[config.mk]
export PLATFORM = asap7
export DESIGN_NAME = dma_slave_arbiter_flat
export DESIGN_NICKNAME = d
export VERILOG_FILES = /design/src/rtl/dma_pkg.sv /design/src/rtl/dma_slave_arbiter_if.sv /design/src/rtl/dma_rr_pick.sv /design/src/rtl/dma_slave_arbiter.sv /design/src/flat_wrapper.sv
export SDC_FILE = /design/constraint.sdc
export NUM_CORES = 1
export LEC_CHECK = 0
export BUFFER_PORTS_ARGS = -buffer_cell BUFx2_ASAP7_75t_R
export CAP_MARGIN = 0
export CORE_UTILIZATION = 38
export CORNER = WC
export DETAILED_ROUTE_END_ITERATION = 10
export HOLD_SLACK_MARGIN = 12.0
export PLACE_DENSITY = 0.77
export SLEW_MARGIN = 20
export SYNTH_ARGS = -nofsm -noshare
export SYNTH_HDL_FRONTEND = slang
export SYNTH_SLANG_ARGS = --single-unit
[constraint.sdc]
# times in ps, capacitances in fF
create_clock -name clk -period 420 [get_ports clk]
set_clock_uncertainty 10 [all_clocks]
set_input_delay 42 -clock clk [delete_from_list [all_inputs] [get_ports clk]]
set_output_delay 42 -clock clk [all_outputs]
set_load 5 [all_outputs]
[src/rtl/dma_pkg.sv]
// dma_pkg: shared definitions for the DMA slave-port arbiter family.
//   - arbiter state encoding (also exposed as plain localparams)
//   - read/write encoding of the byte write enables
//   - data-path width
package dma_pkg;

    localparam int DW = 16;

    localparam logic [1:0] ST_IDLE = 2'd0;
    localparam logic [1:0] ST_OWN0 = 2'd1;
    localparam logic [1:0] ST_OWN1 = 2'd2;

    // Byte write enables of all zero mean the beat is a read.
    localparam logic [1:0] WEN_READ = 2'b00;

    typedef enum logic [1:0] {
        S_IDLE = ST_IDLE,
        S_OWN0 = ST_OWN0,
        S_OWN1 = ST_OWN1
    } arb_state_e;

    function automatic logic is_read(input logic [1:0] wen);
        return wen == WEN_READ;
    endfunction

endpackage

[src/rtl/dma_slave_arbiter_if.sv]
// dma_slave_arbiter_if: bundles both requester ports, the shared read
// return path and the single-port AHB slave memory port.
//   modport slave  : the arbiter's view (takes requests, drives the memory)
//   modport master : the surrounding system (requesters + slave memory)
interface dma_slave_arbiter_if #(
    parameter int AW = 16
);
    // requester 0 (DMA engine)
    logic                    m0_req;
    logic                    m0_lock;
    logic [AW-1:0]           m0_addr;
    logic [1:0]              m0_wen;
    logic [dma_pkg::DW-1:0]  m0_din;
    logic                    m0_ack;
    logic                    m0_rvalid;
    // requester 1 (CPU / debug path)
    logic                    m1_req;
    logic                    m1_lock;
    logic [AW-1:0]           m1_addr;
    logic [1:0]              m1_wen;
    logic [dma_pkg::DW-1:0]  m1_din;
    logic                    m1_ack;
    logic                    m1_rvalid;
    // shared read return
    logic [dma_pkg::DW-1:0]  rdata;
    logic                    rresp;
    // slave memory port
    logic [AW-1:0]           ahb_slave_addr;
    logic                    ahb_slave_en;
    logic [1:0]              ahb_slave_wen;
    logic [dma_pkg::DW-1:0]  ahb_slave_din;
    logic                    ahb_slave_ready;
    logic [dma_pkg::DW-1:0]  ahb_slave_dout;
    logic                    ahb_slave_resp;

    modport slave (
        input  m0_req, m0_lock, m0_addr, m0_wen, m0_din,
        output m0_ack, m0_rvalid,
        input  m1_req, m1_lock, m1_addr, m1_wen, m1_din,
        output m1_ack, m1_rvalid,
        output rdata, rresp,
        output ahb_slave_addr, ahb_slave_en, ahb_slave_wen, ahb_slave_din,
        input  ahb_slave_ready, ahb_slave_dout, ahb_slave_resp
    );

    modport master (
        output m0_req, m0_lock, m0_addr, m0_wen, m0_din,
        input  m0_ack, m0_rvalid,
        output m1_req, m1_lock, m1_addr, m1_wen, m1_din,
        input  m1_ack, m1_rvalid,
        input  rdata, rresp,
        input  ahb_slave_addr, ahb_slave_en, ahb_slave_wen, ahb_slave_din,
        output ahb_slave_ready, ahb_slave_dout, ahb_slave_resp
    );

endinterface

[src/rtl/dma_rr_pick.sv]
// dma_rr_pick: two-input round-robin picker.
//   req        in  2  request vector, bit i = requester i
//   last_owner in  1  requester that held the port most recently
//   grant      out 2  one-hot winner (all zero when nobody requests)
// On contention the requester that did not own the port last wins.
module dma_rr_pick (
    input  logic [1:0] req,
    input  logic       last_owner,
    output logic [1:0] grant
);

    always_comb begin
        // NOTE: a default on every path keeps always_comb free of latches.
        grant = req;
        if (req == 2'b11) begin
            grant = last_owner ? 2'b01 : 2'b10;
        end
    end

endmodule

[src/rtl/dma_slave_arbiter.sv]
// dma_slave_arbiter: shares one single-port slave memory (16-bit data,
// byte write enables, 1-cycle synchronous read) between two requesters.
//   clk      in  system clock
//   reset_n  in  asynchronous active-low reset
//   bus      dma_slave_arbiter_if.slave
//              m0_* / m1_*   requester handshakes (req, lock, addr, wen,
//                            din in; ack, rvalid out)
//              rdata, rresp  read return shared by both requesters
//              ahb_slave_*   memory port; ready/resp passed through
// Ownership is round-robin; an owner may hold the port for up to MAX_BURST
// consecutive accepted beats by asserting lock. The memory-side mux and the
// acks are combinational from the registered owner state.
module dma_slave_arbiter
    import dma_pkg::*;
#(
    parameter int MAX_BURST = 8,
    parameter int AW        = 16
) (
    input  logic               clk,
    input  logic               reset_n,
    dma_slave_arbiter_if.slave bus
);

    arb_state_e      state;
    logic            last_owner;
    logic [7:0]      cnt;
    logic [1:0]      rvalid_q;
    logic [DW-1:0]   rdata_q;
    logic            rresp_q;

    logic [1:0]      grant;
    logic            own_req;
    logic            own_lock;
    logic [AW-1:0]   own_addr;
    logic [1:0]      own_wen;
    logic [DW-1:0]   own_din;
    logic            other_req;
    logic            beat_ack;
    logic            ack0;
    logic            ack1;
    logic            last_beat;
    logic            release_own;

    // Arbitration from IDLE only; handover between owners never needs a
    // tie-break because the releasing owner is excluded by definition.
    dma_rr_pick u_pick (
        .req        ({bus.m1_req, bus.m0_req}),
        .last_owner (last_owner),
        .grant      (grant)
    );

    // Select the owning requester's beat; IDLE drives an all-zero port.
    always_comb begin
        own_req   = 1'b0;
        own_lock  = 1'b0;
        own_addr  = '0;
        own_wen   = WEN_READ;
        own_din   = '0;
        other_req = 1'b0;
        case (state)
            S_OWN0: begin
                own_req   = bus.m0_req;
                own_lock  = bus.m0_lock;
                own_addr  = bus.m0_addr;
                own_wen   = bus.m0_wen;
                own_din   = bus.m0_din;
                other_req = bus.m1_req;
            end
            S_OWN1: begin
                own_req   = bus.m1_req;
                own_lock  = bus.m1_lock;
                own_addr  = bus.m1_addr;
                own_wen   = bus.m1_wen;
                own_din   = bus.m1_din;
                other_req = bus.m0_req;
            end
            default: begin
            end
        endcase
    end

    assign beat_ack  = own_req & bus.ahb_slave_ready;
    assign ack0      = (state == S_OWN0) & beat_ack;
    assign ack1      = (state == S_OWN1) & beat_ack;
    assign last_beat = (cnt == 8'(MAX_BURST - 1));

    // The owner lets go when it stops requesting, after an unlocked beat,
    // or on the beat that uses up the burst allowance.
    assign release_own = (state != S_IDLE) &
                         (~own_req | (beat_ack & (~own_lock | last_beat)));

    assign bus.ahb_slave_en   = own_req;
    assign bus.ahb_slave_wen  = own_wen & {2{own_req}};
    assign bus.ahb_slave_addr = own_addr;
    assign bus.ahb_slave_din  = own_din;
    assign bus.m0_ack         = ack0;
    assign bus.m1_ack         = ack1;

    // Owner FSM, burst counter and round-robin history.
    always_ff @(posedge clk or negedge reset_n) begin
        if (!reset_n) begin
            state      <= S_IDLE;
            last_owner <= 1'b1;
            cnt        <= '0;
        end else begin
            // NOTE: non-blocking assignments so every register samples the
            // pre-edge values regardless of statement order.
            case (state)
                S_IDLE: begin
                    if (grant[0]) begin
                        state <= S_OWN0;
                    end else if (grant[1]) begin
                        state <= S_OWN1;
                    end
                end
                S_OWN0, S_OWN1: begin
                    if (release_own) begin
                        last_owner <= (state == S_OWN1);
                        cnt        <= '0;
                        if (other_req) begin
                            state <= (state == S_OWN0) ? S_OWN1 : S_OWN0;
                        end else begin
                            state <= S_IDLE;
                        end
                    end else if (beat_ack && (cnt < 8'(MAX_BURST))) begin
                        cnt <= cnt + 8'd1;
                    end
                end
                default: state <= S_IDLE;
            endcase
        end
    end

    // Read return tag. Registered per requester so the data lands with the
    // right requester even when ownership flips on the same edge.
    always_ff @(posedge clk or negedge reset_n) begin
        if (!reset_n) begin
            rvalid_q <= '0;
            rdata_q  <= '0;
            rresp_q  <= 1'b0;
        end else begin
            rvalid_q <= {ack1 & is_read(bus.m1_wen), ack0 & is_read(bus.m0_wen)};
            if (|rvalid_q) begin
                rdata_q <= bus.ahb_slave_dout;
                rresp_q <= bus.ahb_slave_resp;
            end
        end
    end

    // The slave's data is only valid in the cycle after the read beat, so
    // it is forwarded live while a tag is pending and held afterwards.
    assign bus.m0_rvalid = rvalid_q[0];
    assign bus.m1_rvalid = rvalid_q[1];
    assign bus.rdata     = (|rvalid_q) ? bus.ahb_slave_dout : rdata_q;
    assign bus.rresp     = (|rvalid_q) ? bus.ahb_slave_resp : rresp_q;

endmodule

[src/flat_wrapper.sv]
// flat-port wrapper written by rule: the top's interface ports become plain ports
module dma_slave_arbiter_flat import dma_pkg::*;
#(
    parameter int MAX_BURST = 8,
    parameter int AW        = 16
)
  (clk, reset_n, bus_m0_req, bus_m0_lock, bus_m0_addr, bus_m0_wen, bus_m0_din, bus_m0_ack, bus_m0_rvalid, bus_m1_req, bus_m1_lock, bus_m1_addr, bus_m1_wen, bus_m1_din, bus_m1_ack, bus_m1_rvalid, bus_rdata, bus_rresp, bus_ahb_slave_addr, bus_ahb_slave_en, bus_ahb_slave_wen, bus_ahb_slave_din, bus_ahb_slave_ready, bus_ahb_slave_dout, bus_ahb_slave_resp);
  dma_slave_arbiter_if #(.AW(AW)) bus_i ();
  input  logic clk;
  input  logic reset_n;
  input wire logic [$bits(bus_i.m0_req)-1:0] bus_m0_req;
  input wire logic [$bits(bus_i.m0_lock)-1:0] bus_m0_lock;
  input wire logic [$bits(bus_i.m0_addr)-1:0] bus_m0_addr;
  input wire logic [$bits(bus_i.m0_wen)-1:0] bus_m0_wen;
  input wire logic [$bits(bus_i.m0_din)-1:0] bus_m0_din;
  output wire logic [$bits(bus_i.m0_ack)-1:0] bus_m0_ack;
  output wire logic [$bits(bus_i.m0_rvalid)-1:0] bus_m0_rvalid;
  input wire logic [$bits(bus_i.m1_req)-1:0] bus_m1_req;
  input wire logic [$bits(bus_i.m1_lock)-1:0] bus_m1_lock;
  input wire logic [$bits(bus_i.m1_addr)-1:0] bus_m1_addr;
  input wire logic [$bits(bus_i.m1_wen)-1:0] bus_m1_wen;
  input wire logic [$bits(bus_i.m1_din)-1:0] bus_m1_din;
  output wire logic [$bits(bus_i.m1_ack)-1:0] bus_m1_ack;
  output wire logic [$bits(bus_i.m1_rvalid)-1:0] bus_m1_rvalid;
  output wire logic [$bits(bus_i.rdata)-1:0] bus_rdata;
  output wire logic [$bits(bus_i.rresp)-1:0] bus_rresp;
  output wire logic [$bits(bus_i.ahb_slave_addr)-1:0] bus_ahb_slave_addr;
  output wire logic [$bits(bus_i.ahb_slave_en)-1:0] bus_ahb_slave_en;
  output wire logic [$bits(bus_i.ahb_slave_wen)-1:0] bus_ahb_slave_wen;
  output wire logic [$bits(bus_i.ahb_slave_din)-1:0] bus_ahb_slave_din;
  input wire logic [$bits(bus_i.ahb_slave_ready)-1:0] bus_ahb_slave_ready;
  input wire logic [$bits(bus_i.ahb_slave_dout)-1:0] bus_ahb_slave_dout;
  input wire logic [$bits(bus_i.ahb_slave_resp)-1:0] bus_ahb_slave_resp;
  assign bus_i.m0_req = bus_m0_req;
  assign bus_i.m0_lock = bus_m0_lock;
  assign bus_i.m0_addr = bus_m0_addr;
  assign bus_i.m0_wen = bus_m0_wen;
  assign bus_i.m0_din = bus_m0_din;
  assign bus_m0_ack = bus_i.m0_ack;
  assign bus_m0_rvalid = bus_i.m0_rvalid;
  assign bus_i.m1_req = bus_m1_req;
  assign bus_i.m1_lock = bus_m1_lock;
  assign bus_i.m1_addr = bus_m1_addr;
  assign bus_i.m1_wen = bus_m1_wen;
  assign bus_i.m1_din = bus_m1_din;
  assign bus_m1_ack = bus_i.m1_ack;
  assign bus_m1_rvalid = bus_i.m1_rvalid;
  assign bus_rdata = bus_i.rdata;
  assign bus_rresp = bus_i.rresp;
  assign bus_ahb_slave_addr = bus_i.ahb_slave_addr;
  assign bus_ahb_slave_en = bus_i.ahb_slave_en;
  assign bus_ahb_slave_wen = bus_i.ahb_slave_wen;
  assign bus_ahb_slave_din = bus_i.ahb_slave_din;
  assign bus_i.ahb_slave_ready = bus_ahb_slave_ready;
  assign bus_i.ahb_slave_dout = bus_ahb_slave_dout;
  assign bus_i.ahb_slave_resp = bus_ahb_slave_resp;
  dma_slave_arbiter #(.MAX_BURST(MAX_BURST), .AW(AW)) u_core (.clk(clk), .reset_n(reset_n), .bus(bus_i));
endmodule
==> reports/summary.json, run 1 <==
{
  "cells_and_area": {
    "fillCellCount": 314,
    "antenna_cells": 0,
    "final_layout_size_suffix_gt1_share_pct": 70.5,
    "most_common_cell_after_layout_fill_and_taps_aside": "BUFx2_ASAP7_75t_R",
    "area.sequential_um2": 11.4,
    "flow.area_growth_from_synthesis_pct": 98.8,
    "total_area_of_multi_input_combinational_cells_um2": 13.7,
    "fin_nets": 522,
    "layout.cells.most_common_list": "BUFx2_ASAP7_75t_R, BUFx6f_ASAP7_75t_R, AO22x2_ASAP7_75t_R"
  },
  "synthesis": {
    "syn_inst": 173,
    "seq_area_frac_synth_pct": 44.5,
    "post_synth_instance_area_um2": 25.6,
    "netlist-cell-type-count": 24,
    "postSynthAreaPerCell_um2": 0.148,
    "synthesis.yosys.warnings": 1,
    "post_synthesis_sequential_element_count": 30
  },
  "timing": {
    "tightestPinTransition_ps": 186,
    "hold_violations": 0,
    "unrepaired_setup_endpoints_after_global_routing": "true",
    "finalCritPeriodShare_pct": 109,
    "maxSlewHeadroom_pct": 41.7,
    "clock.fmax_ghz": 2.19,
    "report.final.setup_viol": 57,
    "finalWorstSetupSlack_ps": -36.9,
    "final.min_clock_period_ps": 457,
    "maxSlewViolCount": 0,
    "finalSetupTns_ps": -611
  },
  "detailed_routing": {
    "drc": 0,
    "drt-vias-per-instance": 5.97,
    "detailedRoute.firstIterationViolations": 43,
    "antenna_violating_nets_post_route": 0,
    "finalWirelength_um": 937,
    "vias": 2930,
    "wl_per_cell_um": 1.91,
    "total_iterations_of_the_first_detailed_routing_run": 4
  },
  "setup_path": {
    "endpoint_kind": "register",
    "worst_path_largest_cell_delay_ps": 123,
    "critical-path-slowest-cell": "DFFASRHQNx1_ASAP7_75t_R",
    "path_cells": "BUFx3 > AND2x4 > AO22x2 > BUFx3 > INVx3 > OA21x2 > AND2x4 > AO221x2",
    "critical_path_required_ps": 458,
    "startpoint_type": "register",
    "critical_path.max_fanout": 5,
    "setup.worst_path.class": "reg -> reg",
    "cp_data_arrival_time_ps": 494
  },
  "power": {
    "p_total_mw": 0.650,
    "max-vdd-ir-drop_mv": 3.13,
    "power.density_cell_area_mw_per_mm2": 12800,
    "static-leakage-power_nw": 730
  },
  "clock_tree": {
    "number_of_buffers_between_clock_root_and_the_deepest_sink": 2,
    "clk-insertion-delay-late_ps": 74,
    "clkSinkCount": 30,
    "tritoncts": "done",
    "clock-root-buffer": "BUFx2_ASAP7_75t_R",
    "cts_buffers": 5,
    "cts.clk_slew.worst_paths_ps": 45,
    "cts_max_level": 2
  },
  "floorplanning": {
    "core.rowCount": 30,
    "die_extent_in_y_um": 10.2,
    "die_width_um": 10.2,
    "floorplan.die_area_um2": 104,
    "io_pins": 148,
    "core_area_um2": 66.0,
    "initial_utilization_pct": 38.7
  },
  "global_routing": {
    "first_global_vias": 2806,
    "globalRoute.totalOverflow": 0,
    "grt_first_pass_wirelength_mm": 1.26,
    "grt.total_usage_pct": 9.64,
    "grt_start_max_net_pins": 36
  },
  "place": {
    "placement.io_buffers": 147,
    "gp_routability_congestion": 0.567,
    "place.detailed.hpwl_um": 605
  },
  "job": {
    "drv_cap": 0
  },
  "hold_path": {
    "worstHoldPathType": "in -> reg"
  },
  "run_status": {
    "status": "complete, but fails checks",
    "violations_in_the_final_reports": "negative setup slack"
  }
}
critical path: cells and delay by family, from the launching register on:
kind	cells	cell delay, ps
flip-flops	1	123
buffers and inverters	3	99
AO/OA/AOI/OAI	3	131
AND/OR/NAND/NOR	2	66
metal layers:
| layer | routed length, um | vias to the layer above | track usage, % | part of all wire [%] |
|---|---|---|---|---|
| M7 | 0 | - | 0 | 0 |
| M6 | 0 | 0 | 0 | 0 |
| M5 | 103 | 0 | 5.50 | 11 |
| M4 | 118 | 108 | 4.85 | 13 |
| M3 | 435 | 258 | 18.3 | 46 |
| M2 | 279 | 1466 | 19.1 | 30 |
| M1 | - | 1098 | - | - |
cell usage after synthesis (all sizes together):
cell type / number / area [um2]
BUF: 11 / 1.06
OR2: 1 / 0.0875
NOR2: 28 / 2.45
TIEHI: 1 / 0.0437
INV: 12 / 0.598
NAND2: 3 / 0.262
AO221: 2 / 0.321
AND3: 8 / 0.700
AND5: 1 / 0.117
OAI21: 1 / 0.117
AO22: 36 / 4.74
AOI21: 2 / 0.233
OA211: 1 / 0.117
AOI22: 1 / 0.146
AND2: 11 / 1.08
OA21: 2 / 0.204
DFFASRHQN: 30 / 11.4
AO21: 22 / 1.92
state kept, by name, summed over array words and instances (netlist names):
name / flops
u_core.state: 2
u_core.last_owner: 1
u_core.rvalid_q: 2
u_core.rresp_q: 1
u_core.rdata_q: 16
u_core.cnt: 8
final timing paths:
check	from	endpoint	slack, ps	depth (start not counted)
setup reg to reg	u_core.state[0]	u_core.cnt[1]	-37	8
max in group asynchronous	reset_n	u_core.cnt[0]	271	5
hold / removal	bus_m0_req	u_core.state[0]	22	4
hold reg to reg	u_core.cnt[3]	u_core.cnt[3]	70	1
min in group asynchronous	reset_n	u_core.last_owner	31	5
setup / recovery	u_core.state[0]	u_core.cnt[1]	-37	8
metrics by stage:
stage	instance area (um2)	setup slack [ps]	utilization [%]	instances	hold slack, ps
CTS	44.9	-25.5	67.9	465	12.8
detailed placement	38.8	-1.95	58.7	403	68.4
finish	50.8	-36.9	77.0	491	21.7
floorplan	26.8	-8.60	-	202	-10.8
global route	50.8	-41.7	77.0	491	19.7
global placement	38.8	3.11	58.7	403	69.2
final cells by class:
| type | instances | share of cell area [%] |
|---|---|---|
| timing repair buffer | 232 | 41.9 |
| clock buffer | 7 | 1.46 |
| clock inverter | 1 | 0.172 |
| sequential | 30 | 22.4 |
| inverter | 12 | 1.18 |
| multi-input combinational | 119 | 26.9 |
| tie | 30 | 2.58 |
| tap | 60 | 3.44 |
power by group:
part	internal, mW	switching [mW]
Combinational	0.261	0.235
Clock	0.0245	0.0227
Sequential	0.0879	0.0179
kinds of logic (layout without fill, tap and decap cells):
family	count (synthesis)	after routing	synth area share, %
flip-flops	30	30	44.5
buffers and inverters	23	252	6.50
other	1	30	0.171
AO/OA/AOI/OAI	67	67	30.5
AND/OR/NAND/NOR	52	52	18.4
timing repair:
item	4_1_cts	5_1_grt
setup buffers	10	19
endpoints found under the setup margin	53	62
gates resized for setup	61	139
pin swaps	6	2
endpoints found under the hold margin	48	0
hold buffers	42	0
cloned	2	7
Note: power is estimated with default switching activity, not from simulation.
==> run 2: changes to the inputs <==
GPL_TIMING_DRIVEN = 0   (was not set)
==> reports/summary.json, run 2 (synthesis results as in run 1) <==
{
  "clock_tree": {
    "cts_buffers": {"value": 5, "change": "unchanged"},
    "clk-insertion-delay-late": {"value": 73, "unit": "ps", "change": "about the same"},
    "cts_max_level": {"value": 2, "change": "unchanged"},
    "number_of_buffers_between_clock_root_and_the_deepest_sink": {"value": 2, "change": "unchanged"},
    "clkSinkCount": {"value": 30, "change": "unchanged"},
    "tritoncts": "done",
    "cts.clk_slew.worst_paths": {"value": 44, "unit": "ps", "change": "about the same"},
    "clock-root-buffer": "BUFx2_ASAP7_75t_R"
  },
  "global_routing": {
    "first_global_vias": {"value": 2856, "change": "+1.8%"},
    "grt_first_pass_wirelength": {"value": 1.26, "unit": "mm", "change": "+0.56%"},
    "grt_start_max_net_pins": {"value": 30, "change": "-17%"},
    "grt.total_usage": {"value": 9.61, "unit": "%", "change": "-0.028 points"},
    "globalRoute.totalOverflow": {"value": 0, "change": "unchanged"}
  },
  "setup_path": {
    "setup.worst_path.class": "reg -> out",
    "cp_data_arrival_time": {"value": 402, "unit": "ps", "change": "-93 ps"},
    "regToRegSetupSlack": {"value": -30, "unit": "ps", "change": "+7 ps"},
    "endpoint_kind": "output port",
    "crit_end": "bus_ahb_slave_din[5]",
    "cp-startpoint": "u_core.state[1]",
    "reg2reg_from": "u_core.state[0]",
    "critical_path.max_fanout": {"value": 10, "change": "+5"},
    "reg2reg_depth": {"value": 8, "change": "unchanged"},
    "startpoint_type": "register",
    "r2r_path_end": "u_core.cnt[2]",
    "critical_path_required": {"value": 368, "unit": "ps", "change": "-90 ps"}
  },
  "floorplanning": {
    "core.rowCount": {"value": 30, "change": "unchanged"},
    "floorplan.die_area": {"value": 104, "unit": "um2", "change": "unchanged"},
    "die_extent_in_y": {"value": 10.2, "unit": "um", "change": "unchanged"},
    "core_area": {"value": 66.0, "unit": "um2", "change": "unchanged"},
    "io_pins": {"value": 148, "change": "unchanged"},
    "die_width": {"value": 10.2, "unit": "um", "change": "unchanged"},
    "initial_utilization": {"value": 38.7, "unit": "%", "change": "unchanged"}
  },
  "hold_path": {
    "worstHoldPathType": "in -> reg"
  },
  "power": {
    "power.density_cell_area": {"value": 12000, "unit": "mW/mm2", "change": "-6.4%"},
    "static-leakage-power": {"value": 586, "unit": "nW", "change": "-20%"},
    "max-vdd-ir-drop": {"value": 2.93, "unit": "mV", "change": "-6.4%"},
    "switching_share_of_power": {"value": 45.9, "unit": "%", "change": "+3.5 points"},
    "p_total": {"value": 0.570, "unit": "mW", "change": "-12%"},
    "net_switching": {"value": 0.262, "unit": "mW", "change": "-5.1%"},
    "p_int": {"value": 0.308, "unit": "mW", "change": "-18%"},
    "power_frac_seq": {"value": 18.6, "unit": "%", "change": "+2.3 points"},
    "combPwrFrac": {"value": 73.1, "unit": "%", "change": "-3.3 points"},
    "share_clk_of_total_power": {"value": 8.3, "unit": "%", "change": "+1.0 points"}
  },
  "run_status": {
    "violations_in_the_final_reports": "negative setup slack",
    "status": "complete, but fails checks"
  },
  "place": {
    "dp_worst_setup_slack": {"value": -22.8, "unit": "ps", "change": "-20.9 ps"},
    "placement.io_buffers": {"value": 147, "change": "unchanged"},
    "place.detailed.hpwl": {"value": 622, "unit": "um", "change": "+2.8%"},
    "placed_cell_area": {"value": 39.3, "unit": "um2", "change": "+1.4%"},
    "gp_routability_congestion": {"value": 0.573, "change": "+1.1%"}
  },
  "timing": {
    "finalCritPeriodShare": {"value": 108, "unit": "%", "change": "-0.72 points"},
    "report.final.setup_viol": {"value": 59, "change": "+3.5%"},
    "maxSlewViolCount": {"value": 0, "change": "unchanged"},
    "hold_violations": {"value": 0, "change": "unchanged"},
    "final.min_clock_period": {"value": 454, "unit": "ps", "change": "-3.04 ps"},
    "finalWorstSetupSlack": {"value": -33.9, "unit": "ps", "change": "+3.04 ps"},
    "clock.fmax": {"value": 2.20, "unit": "GHz", "change": "+0.67%"},
    "tightestPinTransition": {"value": 196, "unit": "ps", "change": "+9.22 ps"},
    "unrepaired_setup_endpoints_after_global_routing": "true",
    "holdWs": {"value": 25.2, "unit": "ps", "change": "+3.46 ps"},
    "maxSlewHeadroom": {"value": 38.9, "unit": "%", "change": "-2.9 points"}
  },
  "detailed_routing": {
    "finalWirelength": {"value": 863, "unit": "um", "change": "-7.9%"},
    "total_iterations_of_the_first_detailed_routing_run": {"value": 3, "change": "-1"},
    "m4WireLength": {"value": 120, "unit": "um", "change": "+1.7%"},
    "detailedRoute.firstIterationViolations": {"value": 51, "change": "+19%"},
    "vias": {"value": 2902, "change": "-0.96%"},
    "antenna_violating_nets_post_route": {"value": 0, "change": "unchanged"},
    "wirelength_m2": {"value": 250, "unit": "um", "change": "-10%"},
    "drc": {"value": 0, "change": "unchanged"},
    "wl_per_cell": {"value": 1.74, "unit": "um", "change": "-9.0%"},
    "drt-vias-per-instance": {"value": 5.84, "change": "-2.2%"},
    "m3_layer_wire_length_in_the_routed_design": {"value": 399, "unit": "um", "change": "-8.3%"}
  },
  "job": {
    "drv_cap": {"value": 0, "change": "unchanged"}
  },
  "cells_and_area": {
    "antenna_cells": {"value": 0, "change": "unchanged"},
    "most_common_cell_after_layout_fill_and_taps_aside": "BUFx2_ASAP7_75t_R",
    "flow.area_growth_from_synthesis_pct": 86.3,
    "finish.instance_area": {"value": 47.6, "unit": "um2", "change": "-6.3%"},
    "fin_util": {"value": 72.1, "unit": "%", "change": "-4.8 points"},
    "max_flop_register": "u_core.rdata_q",
    "largest_reg_flops": {"value": 16, "change": "unchanged"},
    "layout.cells.most_common_list": "BUFx2_ASAP7_75t_R, BUFx3_ASAP7_75t_R, AO22x1_ASAP7_75t_R",
    "top_regs": "u_core.rdata_q: 16 flops, u_core.cnt: 8 flops",
    "final_layout_size_suffix_gt1_share": {"value": 63.4, "unit": "%", "change": "-7.1 points"},
    "fin_nets": {"value": 528, "change": "+1.1%"}
  }
}
-- run 2: cell count changes in the layout (fill, tap and decap cells not counted), sizes merged --
cell / change
BUF: +5
AO22: +1
-- run 2: worst min path at each step --
stage | endpoint | cells past startpoint | from
2_1_floorplan | u_core.last_owner | 0 | reset_n
3_3_place_gp | u_core.rvalid_q[0] | 3 | bus_m0_wen[0]
3_5_place_dp | u_core.rvalid_q[1] | 3 | bus_m1_wen[0]
4_1_cts | u_core.rdata_q[13] | 3 | bus_ahb_slave_dout[13]
5_1_grt | u_core.state[0] | 4 | bus_m0_req
6_report | u_core.state[0] | 4 | bus_m0_req
-- run 2: cell type report --
type / count / area (um2)
well taps: 60 / 1.75
plain buffers: 9 / 0.933
inverters: 12 / 0.598
clock inverters: 1 / 0.0875
tie cells: 30 / 1.31
fillers: 341 / 18.4
repair buffers: 228 / 17.5
multi-input cells: 120 / 13.4
flip-flops and latches: 30 / 11.4
clock buffers: 7 / 0.744
-- run 2: power groups by stage --
stage	registers [mW]	clock network, mW	logic [mW]
5_1_grt	0.107	0.0503	0.432
6_report	0.106	0.0473	0.417
3_5_place_dp	0.108	0	0.337
2_1_floorplan	0.105	0	0.249
4_1_cts	0.104	0.0475	0.386
3_3_place_gp	0.107	0	0.336
-- run 2: critical path, cell delays in order, from the launching register on --
cell and delay, ps:
DFFASRHQNx1_ASAP7_75t_R 118, BUFx3_ASAP7_75t_R 46, AND2x4_ASAP7_75t_R 38, BUFx3_ASAP7_75t_R 38
AO22x1_ASAP7_75t_R 43, BUFx2_ASAP7_75t_R 43
-- run 2: what timing repair did --
item,4_1_cts,5_1_grt
setup endpoints to repair,56,62
endpoints found under the hold margin,46,2
gates resized for setup,50,18
pin swaps,7,9
gates cloned,3,0
hold buffers,29,2
setup buffers,28,20
-- run 2: stage by stage --
stage                     TNS [ps]  instances
after floorplan              -16.6        202
after global placement       -48.5        409
after detailed placement     -55.3        409
after CTS                    -1101        476
after global routing         -2177        497
final                        -1317        497
-- run 2: layer usage --
metal  up-vias  GRT usage [%]  share of wire [%]
M1        1113              -                  -
M2        1428           19.0                 29
M3         257           19.0                 46
M4         104           4.81                 14
M5           0           4.46                 11
M6           0              0                  0
M7           -              0                  0
==> run 3: changes to the inputs <==
--- a/config.mk
+++ b/config.mk
@@ -8,10 +8,11 @@
 export BUFFER_PORTS_ARGS = -buffer_cell BUFx2_ASAP7_75t_R
 export CAP_MARGIN = 0
-export CORE_UTILIZATION = 38
+export CORE_ASPECT_RATIO = 1.25
+export CORE_UTILIZATION = 46
 export CORNER = WC
 export DETAILED_ROUTE_END_ITERATION = 10
 export GPL_TIMING_DRIVEN = 0
 export HOLD_SLACK_MARGIN = 12.0
-export PLACE_DENSITY = 0.77
+export PLACE_DENSITY = 0.87
 export SLEW_MARGIN = 20
 export SYNTH_ARGS = -nofsm -noshare
==> constraint.sdc (replaced) <==
# times in ps, capacitances in fF
create_clock -name clk -period 550 [get_ports clk]
set_clock_uncertainty 10 [all_clocks]
set_input_delay 110 -clock clk [delete_from_list [all_inputs] [get_ports clk]]
set_output_delay 110 -clock clk [all_outputs]
set_load 5 [all_outputs]
==> reports/summary.json, run 3 (synthesis results as in run 1) <==
{
  "run_status": {
    "status": "finished, final reports clean"
  },
  "power": {
    "power.density_cell_area": {"value": 9140, "unit": "mW/mm2", "change": "-24%"},
    "static-leakage-power": {"value": 428, "unit": "nW", "change": "-27%"},
    "max-vdd-ir-drop": {"value": 1.88, "unit": "mV", "change": "-36%"}
  },
  "floorplanning": {
    "core_area": {"value": 53.8, "unit": "um2", "change": "-19%"},
    "die_width": {"value": 8.67, "unit": "um", "change": "-15%"},
    "die_extent_in_y": {"value": 10.3, "unit": "um", "change": "+1.3%"},
    "floorplan.die_area": {"value": 89.6, "unit": "um2", "change": "-14%"},
    "core.rowCount": {"value": 30, "change": "unchanged"},
    "io_pins": {"value": 148, "change": "unchanged"},
    "initial_utilization": {"value": 47.5, "unit": "%", "change": "+8.8 points"}
  },
  "place": {
    "placement.io_buffers": {"value": 147, "change": "unchanged"},
    "gp_routability_congestion": {"value": 0.576, "change": "+0.58%"},
    "place.detailed.hpwl": {"value": 618, "unit": "um", "change": "-0.58%"},
    "dp_worst_setup_slack": {"value": 72.0, "unit": "ps", "change": "+94.9 ps"}
  },
  "timing": {
    "finalWorstSetupSlack": {"value": 14.3, "unit": "ps", "change": "+48.2 ps"},
    "finalCritPeriodShare_pct": 97.4,
    "maxSlewHeadroom": {"value": 37.3, "unit": "%", "change": "-1.5 points"},
    "maxSlewViolCount": {"value": 0, "change": "unchanged"},
    "clock.fmax_ghz": 1.87,
    "holdWs": {"value": 47.8, "unit": "ps", "change": "+22.7 ps"},
    "tightestPinTransition": {"value": 201, "unit": "ps", "change": "+4.89 ps"},
    "final.min_clock_period_ps": 536,
    "unrepaired_setup_endpoints_after_global_routing": "true",
    "hold_violations": {"value": 0, "change": "unchanged"},
    "report.final.setup_viol": {"value": 0, "change": "-100%"}
  },
  "hold_path": {
    "worstHoldPathType": "in -> reg"
  },
  "cells_and_area": {
    "antenna_cells": {"value": 0, "change": "unchanged"},
    "max_flop_register": "u_core.rdata_q",
    "largest_reg_flops": {"value": 16, "change": "unchanged"},
    "layout.cells.most_common_list": "BUFx2_ASAP7_75t_R, AO22x1_ASAP7_75t_R, DFFASRHQNx1_ASAP7_75t_R, TIEHIx1_ASAP7_75t_R, NOR2x1_ASAP7_75t_R",
    "fin_nets": {"value": 452, "change": "-14%"},
    "fillCellCount": {"value": 291, "change": "-15%"},
    "flow.area_growth_from_synthesis_pct": 57.7,
    "top_regs": "u_core.rdata_q: 16 flops, u_core.cnt: 8 flops",
    "final_layout_size_suffix_gt1_share": {"value": 53.1, "unit": "%", "change": "-10 points"},
    "most_common_cell_after_layout_fill_and_taps_aside": "BUFx2_ASAP7_75t_R"
  },
  "clock_tree": {
    "clock-root-buffer": "BUFx2_ASAP7_75t_R",
    "number_of_buffers_between_clock_root_and_the_deepest_sink": {"value": 2, "change": "unchanged"},
    "clkSinkCount": {"value": 30, "change": "unchanged"},
    "tritoncts": "done",
    "clk-insertion-delay-late": {"value": 73, "unit": "ps", "change": "about the same"},
    "cts.clk_slew.worst_paths": {"value": 41, "unit": "ps", "change": "-3 ps"},
    "cts_buffers": {"value": 5, "change": "unchanged"},
    "cts_max_level": {"value": 2, "change": "unchanged"},
    "hold_buffer_count_at_cts": {"value": 0, "change": "-100%"}
  },
  "global_routing": {
    "grt_first_pass_wirelength": {"value": 1.14, "unit": "mm", "change": "-10%"},
    "grt.total_usage": {"value": 9.76, "unit": "%", "change": "+0.15 points"},
    "grt_start_max_net_pins": {"value": 31, "change": "+3.3%"},
    "globalRoute.totalOverflow": {"value": 0, "change": "unchanged"},
    "first_global_vias": {"value": 2421, "change": "-15%"}
  },
  "setup_path": {
    "endpoint_kind": "output port",
    "setup.worst_path.class": "reg -> out",
    "cp_data_arrival_time": {"value": 416, "unit": "ps", "change": "+14 ps"},
    "critical_path.max_fanout": {"value": 10, "change": "unchanged"},
    "critical_path_required": {"value": 430, "unit": "ps", "change": "+62 ps"},
    "startpoint_type": "register"
  },
  "job": {
    "drv_cap": {"value": 0, "change": "unchanged"}
  },
  "detailed_routing": {
    "wl_per_cell": {"value": 1.70, "unit": "um", "change": "-1.8%"},
    "detailedRoute.firstIterationViolations": {"value": 41, "change": "-20%"},
    "finalWirelength": {"value": 716, "unit": "um", "change": "-17%"},
    "antenna_violating_nets_post_route": {"value": 0, "change": "unchanged"},
    "drc": {"value": 0, "change": "unchanged"},
    "drt-vias-per-instance": {"value": 5.91, "change": "+1.2%"},
    "total_iterations_of_the_first_detailed_routing_run": {"value": 4, "change": "+1"},
    "vias": {"value": 2481, "change": "-15%"}
  }
}
run 3: path summary, 6_finish.rpt:
path / depth (start not counted) / slack (ps) / end / startpoint
min: 3 / 48 / u_core.rvalid_q[0] / bus_m0_wen[0]
max reg2reg: 9 / 83 / u_core.cnt[1] / u_core.state[0]
min reg2reg: 1 / 69 / u_core.cnt[3] / u_core.cnt[3]
min in group asynchronous: 1 / 56 / u_core.rdata_q[15] / reset_n
max in group asynchronous: 1 / 375 / u_core.last_owner / reset_n
max: 5 / 14 / bus_ahb_slave_addr[11] / u_core.state[0]
run 3: per-layer routing:
metal	wire length (um)	GRT usage (%)	up-vias	share of wire (%)
M1	-	-	957	-
M5	75	6.44	0	10
M6	0	0	0	0
M2	204	17.5	1202	28
M4	116	6.80	95	16
M7	0	0	-	0
M3	319	17.8	227	45
run 3: final cells by class:
cell class	instances	area [um2]	area share, %
Tie cell	30	1.31	3.25
Timing Repair Buffer	151	11.1	27.6
Tap cell	60	1.75	4.34
Buffer	11	1.09	2.71
Multi-Input combinational cell	119	12.6	31.1
Sequential cell	30	11.4	28.2
Inverter	12	0.598	1.48
Clock buffer	7	0.510	1.27
run 3: power breakdown:
part | total, mW | switching (mW) | internal [mW]
clock | 0.0251 | 0.0151 | 0.00997
combinational | 0.264 | 0.152 | 0.111
sequential | 0.0795 | 0.0122 | 0.0672
total | 0.368 | 0.180 | 0.189
run 3: per-stage QoR:
| stage | cells | power (mW) | area, um2 | setup TNS [ps] | utilization (%) |
|---|---|---|---|---|---|
| 2_1_floorplan | 202 | 0.271 | 26.8 | 0 | - |
| 3_3_place_gp | 409 | 0.336 | 39.3 | 0 | 73.1 |
| 3_5_place_dp | 409 | 0.339 | 39.3 | 0 | 73.1 |
| 4_1_cts | 420 | 0.369 | 40.2 | 0 | 74.7 |
| 5_1_grt | 420 | 0.382 | 40.3 | -62.6 | 75.0 |
| 6_report | 420 | 0.368 | 40.3 | 0 | 75.0 |
run 3: worst max-delay path: stages, from the launching register on:
cell and delay (ps):
DFFASRHQNx1_ASAP7_75t_R 122, BUFx6f_ASAP7_75t_R 44, AND2x2_ASAP7_75t_R 41, BUFx2_ASAP7_75t_R 47, AO22x1_ASAP7_75t_R 44, BUFx2_ASAP7_75t_R 43
run 3: what timing repair did:
action,in CTS,in global routing
setup buffers,4,0
resized for setup,1,5
setup endpoints to repair,40,46
